$ cat src/rtl/clk_reset_seq.sv
// Staged reset sequencer: waits for a stable PLL lock, then releases the
// peripheral reset before the core reset. Option: CLK_RESET_SEQ_LOSS_CNT_EN.
module clk_reset_seq #(
  parameter int STABLE_CYCLES = 1024,
  parameter int STAGE_GAP     = 16
) (
  input  logic       clk,
  input  logic       reset,
  input  logic       locked_in,
  input  logic       sw_rst_req,
  output logic       rst_periph,
  output logic       rst_core,
  output logic       sys_ready
`ifdef CLK_RESET_SEQ_LOSS_CNT_EN
  ,
  output logic [7:0] lock_loss_count
`endif
);

  typedef enum logic [2:0] {
    WAIT_LOCK  = 3'd0,
    STABLE     = 3'd1,
    REL_PERIPH = 3'd2,
    RUN        = 3'd3,
    SW_HOLD    = 3'd4
  } state_t;

  localparam logic [15:0] STABLE_LAST = 16'(STABLE_CYCLES - 1);
  localparam logic [15:0] GAP_LAST    = 16'(STAGE_GAP - 1);

  state_t      state;
  state_t      state_n;
  logic [15:0] cnt;
  logic [15:0] cnt_n;
  logic        sync1;
  logic        locked_s;

  // Two-flop synchroniser for the asynchronous PLL lock.
  always_ff @(posedge clk) begin
    if (reset) begin
      sync1    <= 1'b0;
      locked_s <= 1'b0;
    end else begin
      sync1    <= locked_in;
      locked_s <= sync1;
    end
  end

  // State, counter and outputs decoded from the next state.
  always_ff @(posedge clk) begin
    if (reset) begin
      state      <= WAIT_LOCK;
      cnt        <= 16'd0;
      rst_periph <= 1'b1;
      rst_core   <= 1'b1;
      sys_ready  <= 1'b0;
    end else begin
      state      <= state_n;
      cnt        <= cnt_n;
      rst_periph <= !(state_n == REL_PERIPH || state_n == RUN);
      rst_core   <= (state_n != RUN);
      sys_ready  <= (state_n == RUN);
    end
  end

  // Next-state logic; lock loss always takes priority.
  always_comb begin
    state_n = state;
    cnt_n   = cnt;
    unique case (state)
      WAIT_LOCK: begin
        cnt_n = 16'd0;
        if (locked_s) state_n = STABLE;
      end
      STABLE: begin
        if (!locked_s) begin
          state_n = WAIT_LOCK;
          cnt_n   = 16'd0;
        end else if (cnt == STABLE_LAST) begin
          state_n = REL_PERIPH;
          cnt_n   = 16'd0;
        end else begin
          cnt_n = cnt + 16'd1;
        end
      end
      REL_PERIPH: begin
        if (!locked_s) begin
          state_n = WAIT_LOCK;
          cnt_n   = 16'd0;
        end else if (cnt == GAP_LAST) begin
          state_n = RUN;
          cnt_n   = 16'd0;
        end else begin
          cnt_n = cnt + 16'd1;
        end
      end
      RUN: begin
        cnt_n = 16'd0;
        if (!locked_s) state_n = WAIT_LOCK;
        else if (sw_rst_req) state_n = SW_HOLD;
      end
      SW_HOLD: begin
        if (!locked_s) begin
          state_n = WAIT_LOCK;
          cnt_n   = 16'd0;
        end else if (cnt == GAP_LAST) begin
          state_n = STABLE;
          cnt_n   = 16'd0;
        end else begin
          cnt_n = cnt + 16'd1;
        end
      end
      default: begin
        state_n = WAIT_LOCK;
        cnt_n   = 16'd0;
      end
    endcase
  end

`ifdef CLK_RESET_SEQ_LOSS_CNT_EN
  logic loss;

  assign loss = !locked_s &&
    (state == REL_PERIPH || state == RUN || state == SW_HOLD);

  // Saturating count of lock losses after the peripherals were released.
  always_ff @(posedge clk) begin
    if (reset)
      lock_loss_count <= 8'd0;
    else if (loss && lock_loss_count != 8'hFF)
      lock_loss_count <= lock_loss_count + 8'd1;
  end
`endif

endmodule

$ cat config.mk
export PLATFORM = asap7
export DESIGN_NAME = clk_reset_seq
export DESIGN_NICKNAME = d
export VERILOG_FILES = /design/src/rtl/clk_reset_seq.sv
export SDC_FILE = /design/constraint.sdc
export NUM_CORES = 1
export LEC_CHECK = 0
export BUFFER_PORTS_ARGS = -buffer_cell BUFx2_ASAP7_75t_R
export CELL_PAD_IN_SITES_DETAIL_PLACEMENT = 0
export CELL_PAD_IN_SITES_GLOBAL_PLACEMENT = 2
export CORE_MARGIN = 1.5
export CORE_UTILIZATION = 44
export CORNER = BC
export DETAILED_ROUTE_END_ITERATION = 6
export HOLD_SLACK_MARGIN = 15.0
export PLACE_DENSITY = 0.86
export SLEW_MARGIN = 20
export SYNTH_ARGS = -nofsm -noshare
export SYNTH_HDL_FRONTEND = slang
export SYNTH_SLANG_ARGS = --single-unit
$ cat constraint.sdc
# times in ps, capacitances in fF
create_clock -name clk -period 550 [get_ports clk]
set_input_delay 110 -clock clk [delete_from_list [all_inputs] [get_ports clk]]
set_output_delay 110 -clock clk [all_outputs]
set_load 2 [all_outputs]
After elaboration in Yosys (flattened, before gate mapping)
Cells that the tools add are included.
W data, S select, Z words.
- latch bits: 0
- input port bits: 4
- output and inout port bits: 3
- memories: 0
- word-level logic and storage cells: 36
- RAM bits: 0
- flip-flop bits (word level): 24
- bits in read-only memories: 0
- equal/unequal tests: 9
- multiply operators: 0
- multiplexer cells: 15
- add/subtract/negate cells: 1
- order comparisons: 0
- bitwise gates (word level): 0
- divide/modulo/power cells: 0
- shift operators: 0
- reductions and logical operators: 4
- operators by type and width (cell ; count):
    $mux W16 ; 4
    $pmux W16 S2 ; 1
    $mux W3 ; 9
    $add A16 B1 Y16 const B ; 1
    $eq A16 B10 Y1 const B ; 1
    $eq A16 B4 Y1 const B ; 1
    $pmux W3 S5 ; 1
    $eq A3 B2 Y1 const B ; 4
    $eq A3 B1 Y1 const B ; 1
    $eq A3 B3 Y1 const B ; 1
    $logic_not A3 Y1 ; 1
    $ne A3 B2 Y1 const B ; 1
    $reduce_or A2 Y1 ; 1
    $logic_not A1 Y1 ; 1
    $logic_or A1 B1 Y1 ; 1

Longest topological paths before layout
Gate-level depths: netlist (run 1).
- depth in word-level cells: 7
- mapped depth: 6
- mapped depth without buffers: 4

Worst setup path after synthesis (run 1)
OpenSTA, ideal clock, no wires.
- kind: input-to-reg
- start point: input port sw_rst_req
- end point: register rst_core
- stages: 4
- data arrival time: 178.2 ps
- slack: 356.7 ps
- cells stage by stage: OR3x1 -> AO21x1 -> OA31x2 -> AO211x2
- longest elaborated chain between the ends: 4
- RTL lines (element ; line ; text):
    from (decl) ; 10 ; input logic sw_rst_req,
    $mux W3 ; 100 ; else if (sw_rst_req) state_n = SW_HOLD;
    $mux W3 ; 99 ; if (!locked_s) state_n = WAIT_LOCK;
    $pmux W3 S5 ; 70 ; unique case (state)
    $ne A3 B2 Y1 ; 61 ; rst_core <= (state_n != RUN);
    to (signal assigned) ; 61 ;
    to (decl) ; 12 ; output logic rst_core,
Every way passes these cells.
A chain may end at the register's enable or synchronous reset.

Worst setup path in the final report (run 1)
- start point: register cnt[0]
- end point: register cnt[13]
- longest elaborated chain between the ends: 4
- elaborated cells on any way between the ends: 8
- those cells by class: add/sub (1); eq/ne (2); mux (5)
- RTL lines (element ; line ; text):
    from (decl) ; 33 ; logic [15:0] cnt;
    from (signal assigned) ; 59 ; cnt <= cnt_n;
    $add A16 B1 Y16 (tied with other cells) ; 83, 94, 110 ;
    $mux W16, on equally long branches ; 79, 90, 106 ;
    $mux W16, on equally long branches ; 76, 87 ;
    $pmux W16 S2 * ; 70 ;
Mark *: on every way between the ends. The rest lies on a longest branch, timed or not.

==> results of run 1 <==
==> final cells by class <==
type                       instances  share of cell area [%]
multi-input combinational         92                   53.39
timing repair buffer               6                   2.122
inverter                          14                   2.970
tap                               46                   6.506
sequential                        24                   33.95
clock buffer                       3                   1.061
==> stage by stage <==
step                      instances  area, sq um  util, %
after floorplan                 136        19.14        -
final                           185        20.62    50.81
after global placement          182        20.40    50.27
after CTS                       185        20.62    50.81
after global routing            185        20.62    50.81
after detailed placement        182        20.40    50.27
==> state kept, by name, summed over array words and instances (netlist names) <==
signal      count
state           3
cnt            16
locked_s        1
sync1           1
rst_periph      1
sys_ready       1
rst_core        1
==> layer usage <==
| metal | global-route usage (%) | part of all wire [%] | vias to the layer above |
|---|---|---|---|
| M7 | 0 | 0 | - |
| M1 | - | - | 499 |
| M2 | 9.234 | 42 | 688 |
| M6 | 0 | 0 | 0 |
| M4 | 1.314 | 5.6 | 6 |
| M5 | 1.268 | 1.3 | 0 |
| M3 | 8.785 | 50 | 33 |
==> Yosys cell counts <==
| master | instances |
|---|---|
| OA31x2 | 2 |
| NAND3x1 | 1 |
| OR3x4 | 1 |
| OR2x2 | 4 |
| XNOR2x2 | 4 |
| OR4x2 | 5 |
| OR5x1 | 3 |
| AND5x1 | 2 |
| OR4x1 | 4 |
| AND4x1 | 4 |
| AND2x2 | 3 |
| DFFHQNx1 | 24 |
| OR3x1 | 5 |
| XOR2x2 | 8 |
| INVx1 | 14 |
| BUFx6f | 1 |
| NOR3x1 | 2 |
| AO211x2 | 1 |
| OA21x2 | 1 |
| OAI21x1 | 1 |
| OA211x2 | 14 |
| AO31x2 | 1 |
| BUFx3 | 1 |
| AOI221x1 | 2 |
| BUFx2 | 4 |
| AOI211x1 | 1 |
| NOR2x1 | 7 |
| AOI21x1 | 3 |
| NAND2x1 | 7 |
| AO21x1 | 6 |
==> worst min path at each step <==
stage / cells after the start / from / to / slack [ps]
4_1_cts: 1 / sync1$_SDFF_PP0_ / locked_s$_SDFF_PP0_ / 35
2_1_floorplan: 1 / sync1$_SDFF_PP0_ / locked_s$_SDFF_PP0_ / 32
3_3_place_gp: 1 / sync1$_SDFF_PP0_ / locked_s$_SDFF_PP0_ / 34
3_5_place_dp: 1 / sync1$_SDFF_PP0_ / locked_s$_SDFF_PP0_ / 34
5_1_grt: 1 / sync1$_SDFF_PP0_ / locked_s$_SDFF_PP0_ / 36
6_report: 1 / sync1$_SDFF_PP0_ / locked_s$_SDFF_PP0_ / 35
==> worst reg2reg max path: stages, from the launching register on <==
cell      delay [ps]
DFFHQNx1          55
OR5x1             61
OR4x1             42
XOR2x2            28
OA211x2           19
==> power breakdown <==
part	leakage, nW	internal [W]	total, W	switching (W)
clock	0.130	0.00000752	0.0000273	0.0000197
sequential	3.87	0.0000656	0.0000659	0.000000308
combinational	8.39	0.00000118	0.00000291	0.00000172
total	12.4	0.0000743	0.0000961	0.0000218
==> cells by family (layout without fill, tap and decap cells) <==
logic type,after synthesis,count (layout),share of synthesized area (%)
AO/OA/AOI/OAI,32,32,22.01
AND/OR/NAND/NOR,48,48,25.44
flip-flops,24,24,36.56
buffers and inverters,20,23,5.941
XOR/XNOR,12,12,10.05
==> flow_summary.json, run 1 <==
{
  "mostFrequentLayoutCells": "DFFHQNx1 (24), INVx1 (14), OA211x2 (14)",
  "relSlewSlack_pct": 77.59,
  "yosysTopAreaCellShare_pct": 36.56,
  "netlist_area_sq_um": 19.14,
  "multiInputGateArea_sq_um": 11.01,
  "grt_pass1_wl_um": 500,
  "grt_max_degree": 16,
  "critPathLaunch": "cnt[0]$_SDFF_PP0_",
  "cts_tree": "done",
  "cts_setup_buffers": 0,
  "hpwl_um": 221.6,
  "die-area_sq_um": 92.08,
  "drive_above_1_share_pct": 38.13,
  "path_clk_slew_ps": 29,
  "synthDistinctLibCells": 30,
  "tightest_slew_ps": 71.70,
  "drtPass1Iterations": 2,
  "clock_sinks": 24,
  "vdd_ir_drop_max_v": 0.001339,
  "synth_area_leaders": "DFFHQNx1 (37%), OA211x2 (8.5%), XOR2x2 (6.7%), XNOR2x2 (3.4%), INVx1 (3.2%)",
  "rows": 23,
  "cpPeakStageDelay_ps": 61,
  "start_kind": "flop",
  "gp_congestion": 0.4716,
  "timing.rr.start": "cnt[0]$_SDFF_PP0_",
  "drt_iter0_drc": 34,
  "power_w": 0.00009606,
  "clockRootBuffer": "BUFx2",
  "drtAntennaViolNets": 0,
  "timing.reg2reg.setup_slack_ps": 337,
  "nets": 145,
  "setup_viol": 0,
  "wl_m2_um": 126,
  "yosys_warnings": 1,
  "fin_crit_ps": 212.6,
  "die_w_um": 9.596,
  "core_sq_um": 40.58,
  "r2r-end": "cnt[13]$_SDFF_PP0_",
  "num_vias": 1226,
  "grt_pass1_vias": 1143,
  "crit_fanout": 10,
  "fin_tns_setup_ps": 0,
  "cts_htree_levels": 1,
  "synth_seq_cells": 24,
  "wl_m3_um": 152,
  "n_antenna_cell": 0,
  "grt_usage_pct": 4.253,
  "route.detailed.drc": 0,
  "finalCritPeriodShare_pct": 38.66,
  "clk_latency_ps": 36,
  "wl_m4_um": 17,
  "syn-num-nets": 140,
  "initial_core_util_pct": 47.18,
  "cp-end-kind": "flop",
  "fmaxAchievable_mhz": 4703,
  "ctsResizeCount": 0,
  "cp.required_ps": 578,
  "syn_inst": 136,
  "finClkSkew_ps": 2.949,
  "slew_violations": 0,
  "port_buffers": 6,
  "holdBufCountCts": 0,
  "via_per_inst": 6.627,
  "p_per_area_nw_per_um2": 4660,
  "ys_seq_area_share_pct": 36.56,
  "yosysTopAreaCell": "DFFHQNx1",
  "regArea_sq_um": 6.998,
  "dp_slack_ps": 320.0,
  "cp.depth": 4,
  "fill_cells": 202,
  "die_h_um": 9.596,
  "crit_path_cell_trace": "OR5x1 > OR4x1 > XOR2x2 > OA211x2",
  "cpMaxStageDelayCell": "OR5x1",
  "endpoint": "cnt[13]$_SDFF_PP0_",
  "layout_commonest_cell": "DFFHQNx1",
  "totalWireLength_um": 302,
  "syn2layout_area_growth_pct": 7.690,
  "cap_viol_max_count": 0,
  "ff2ff_path_depth": 4,
  "syn_avg_cell_area_sq_um": 0.1408,
  "cp.arrival_ps": 241,
  "worst_slack_ps": 337.4,
  "holdWs_ps": 34.59,
  "critical_path_class": "flop to flop",
  "ios": 7,
  "cts_buffers": 3,
  "clk_path_buf_depth": 2,
  "cp.buffers_inverters": 0,
  "outcome": "completed",
  "power.leakage_nw": 12.39,
  "overflow": 0,
  "finalHoldViolCount": 0,
  "wl_per_cell_um": 1.632,
  "crit_family": "simple AND/OR/NAND/NOR gates",
  "hold_class": "flop to flop",
  "rsz0062_at_grt": "no"
}
Note: power is estimated with default switching activity, not from simulation.
==> run 2: changes to the inputs <==
--- a/config.mk
+++ b/config.mk
@@ -5,15 +5,16 @@
 export SDC_FILE = /design/constraint.sdc
 export NUM_CORES = 1
 export LEC_CHECK = 0
+export ABC_AREA = 1
 export BUFFER_PORTS_ARGS = -buffer_cell BUFx2_ASAP7_75t_R
 export CELL_PAD_IN_SITES_DETAIL_PLACEMENT = 0
 export CELL_PAD_IN_SITES_GLOBAL_PLACEMENT = 2
 export CORE_MARGIN = 1.5
-export CORE_UTILIZATION = 44
+export CORE_UTILIZATION = 40
 export CORNER = BC
 export DETAILED_ROUTE_END_ITERATION = 6
 export HOLD_SLACK_MARGIN = 15.0
-export PLACE_DENSITY = 0.86
+export PLACE_DENSITY = 0.83
 export SLEW_MARGIN = 20
 export SYNTH_ARGS = -nofsm -noshare
 export SYNTH_HDL_FRONTEND = slang
==> constraint.sdc (replaced) <==
# times in ps, capacitances in fF
create_clock -name clk -period 200 [get_ports clk]
set_input_delay 40 -clock clk [delete_from_list [all_inputs] [get_ports clk]]
set_output_delay 40 -clock clk [all_outputs]
set_load 2 [all_outputs]
==> run 2 against run 1 <==
Against the previous run: sequential share of layout area decreased by 2.4 points; clock skew increased by 0.57 ps; clock power grew to 3.3 times the previous value; first-iteration DRC count decreased by 71%; non-clock buffer count rose by 6; flip-flop and latch count unchanged; area after synthesis increased by 2.1%; maximum frequency up 13%; setup slack got worse by 330 ps; largest cell class unchanged; largest power group unchanged.
==> flow_summary.json, run 2 <==
{
  "synth_area_leaders": "DFFHQNx1 (36%), NOR2x1 (16%), NAND2x1 (11%), INVx1 (5.4%), XNOR2x2 (4.9%)",
  "relSlewSlack_pct": 87.20,
  "synth-compound-area-share_pct": 10.75,
  "grt_usage_pct": 3.746,
  "start_kind": "flop",
  "vdd_ir_drop_max_v": 0.003281,
  "final_cells": 224,
  "n_antenna_cell": 0,
  "power_frac_comb_pct": 2.9,
  "initial_core_util_pct": 41.55,
  "rows": 25,
  "synth_ff_type": "DFFHQNx1",
  "finalCritPeriodShare_pct": 94.14,
  "crit_fanout": 16,
  "p_per_area_nw_per_um2": 12610,
  "num_vias": 1188,
  "grt_max_degree": 17,
  "layout_commonest_cell": "NOR2x1",
  "yosys.area_share.simple_pct": 39.33,
  "grt_pass1_wl_um": 485,
  "die-area_sq_um": 99.76,
  "clk_latency_ps": 37,
  "drtPass1Iterations": 4,
  "mostFrequentLayoutCells": "NOR2x1 (35), INVx1 (24), NAND2x1 (24), DFFHQNx1 (24), BUFx2 (11)",
  "yosysTopAreaCellShare_pct": 35.82,
  "hold_class": "input pin to flop",
  "yosysTopAreaCell": "DFFHQNx1",
  "syn-num-nets": 163,
  "via_per_inst": 5.304,
  "clk_path_buf_depth": 2,
  "dp.cells": 218,
  "clockRootBuffer": "BUFx2",
  "worst_slack_ps": 11.72,
  "async_reset_ff_share_pct": 0,
  "cts_buffers": 3,
  "sw_frac_of_total_pct": 22.57,
  "netlist_area_sq_um": 19.54,
  "synthDistinctLibCells": 23,
  "finClkSkew_ps": 3.521,
  "holdWs_ps": 21.26,
  "setup_viol": 0,
  "largest_register_ffs": 16,
  "overflow": 0,
  "syn_avg_cell_area_sq_um": 0.1229,
  "totalWireLength_um": 275,
  "core_sq_um": 47.02,
  "synth_xor_area_share_pct": 7.388,
  "intPower_w": 0.0002164,
  "synth_seq_cells": 24,
  "rsz0062_at_grt": "no",
  "path_clk_slew_ps": 31,
  "cp.arrival_ps": 218,
  "syn2layout_area_growth_pct": 13.51,
  "drive_above_1_share_pct": 24.71,
  "fmaxAchievable_mhz": 5311,
  "outcome": "completed",
  "finalHoldViolCount": 0,
  "cap_viol_max_count": 0,
  "cts_tree": "done",
  "seqPwrFrac_pct": 64.8,
  "die_w_um": 9.988,
  "synth_comb_area_leader": "simple AND/OR/NAND/NOR gates",
  "slew_violations": 0,
  "power_switching_w": 0.00006309,
  "cp.required_ps": 230,
  "power_w": 0.0002796,
  "cp-end-kind": "flop",
  "clock_sinks": 24,
  "nets": 179,
  "ios": 7,
  "synth.top_cells.by_count": "NOR2x1 (35), DFFHQNx1 (24), INVx1 (24), NAND2x1 (24), OAI21x1 (8)",
  "die_h_um": 9.988,
  "pwr-share-clk_pct": 32.3,
  "port_buffers": 6,
  "dp_slack_ps": 15.70,
  "drt_iter0_drc": 10,
  "top_register": "cnt",
  "synthMostInstantiatedCell": "NOR2x1",
  "yosys_warnings": 1,
  "timing.reg2reg.setup_slack_ps": 12,
  "fin_crit_ps": 188.3,
  "wl_per_cell_um": 1.228,
  "route.detailed.drc": 0,
  "fin_tns_setup_ps": 0,
  "synthAdderAreaFrac_pct": 0,
  "largestRegisters": "cnt x16, state x3",
  "critical_path_class": "flop to flop",
  "syn_inst": 159,
  "cts_htree_levels": 1,
  "power.leakage_nw": 13.36,
  "gp_congestion": 0.5224,
  "tightest_slew_ps": 40.97,
  "ys_seq_area_share_pct": 35.82,
  "grt_pass1_vias": 1217,
  "drtAntennaViolNets": 0,
  "hpwl_um": 217.1
}
==> run 2: cell count changes in the layout (fill, tap and decap cells not counted), moves of 7 or more <==
cell and delta:
OA211x2 -13, NOR2x1 +28, NAND2x1 +17, INVx1 +10, OAI21x1 +7
==> run 2: critical path: stages, from the launching register on <==
cell	delay (ps)
DFFHQNx1	52
NOR2x2	19
NAND2x2	21
NOR2x1	20
AOI21x1	17
OAI21x1	10
BUFx6f	20
AOI21x1	13
==> run 2: cell type report <==
class                      count  area (sq um)
fill                         254         24.84
multi-input combinational    108         11.23
sequential                    24         6.998
tap                           50         1.458
inverter                      26         1.166
timing repair buffer          12        0.9914
clock buffer                   4        0.3353
==> run 2: logic make-up (layout without fill, tap and decap cells) <==
logic type,count (synthesis),after routing
simple gates,80,80
buf+inv,27,42
flops,24,24
compound gates,19,19
xor+xnor,9,9
==> run 2: power by group through the flow <==
| stage | sequential, W | clock (W) | combinational (W) |
|---|---|---|---|
| 3_3_place_gp | 0.000188 | 0 | 0.00000705 |
| 3_5_place_dp | 0.000188 | 0 | 0.00000714 |
| 2_1_floorplan | 0.000188 | 0 | 0.00000475 |
| 6_report | 0.000181 | 0.0000904 | 0.00000800 |
| 5_1_grt | 0.000181 | 0.0000966 | 0.00000842 |
| 4_1_cts | 0.000181 | 0.0000928 | 0.00000801 |
==> run 2: what timing repair did <==
action | CTS | global route
endpoints found under the setup margin | 0 | 0
hold buffers | 2 | 0
endpoints found under the hold margin | 2 | 0
setup buffers | 0 | 0
resized for setup | 0 | 0
==> run 2: final timing paths <==
| path | startpoint | to | cells after the start |
|---|---|---|---|
| worst max-delay path | cnt[0]$_SDFF_PP0_ | cnt[15]$_SDFF_PP0_ | 7 |
| worst min-delay path | reset | locked_s$_SDFF_PP0_ | 3 |
| worst max register to register | cnt[0]$_SDFF_PP0_ | cnt[15]$_SDFF_PP0_ | 7 |
| worst min register to register | sync1$_SDFF_PP0_ | locked_s$_SDFF_PP0_ | 1 |
==> run 2: metal layers <==
metal | track usage, % | wire length (um) | up-vias
M7 | 0 | 0 | -
M2 | 7.355 | 111 | 622
M4 | 1.633 | 16 | 10
M3 | 7.755 | 136 | 46
M1 | - | - | 510
M6 | 0 | 0 | 0
M5 | 1.395 | 11 | 0
==> run 2: stage by stage <==
stage,cell area (sq um),utilization (%)
final,22.18,47.16
after global routing,22.18,47.16
after CTS,22.18,47.16
after detailed placement,21.70,46.14
after global placement,21.70,46.14
after floorplan,19.54,-
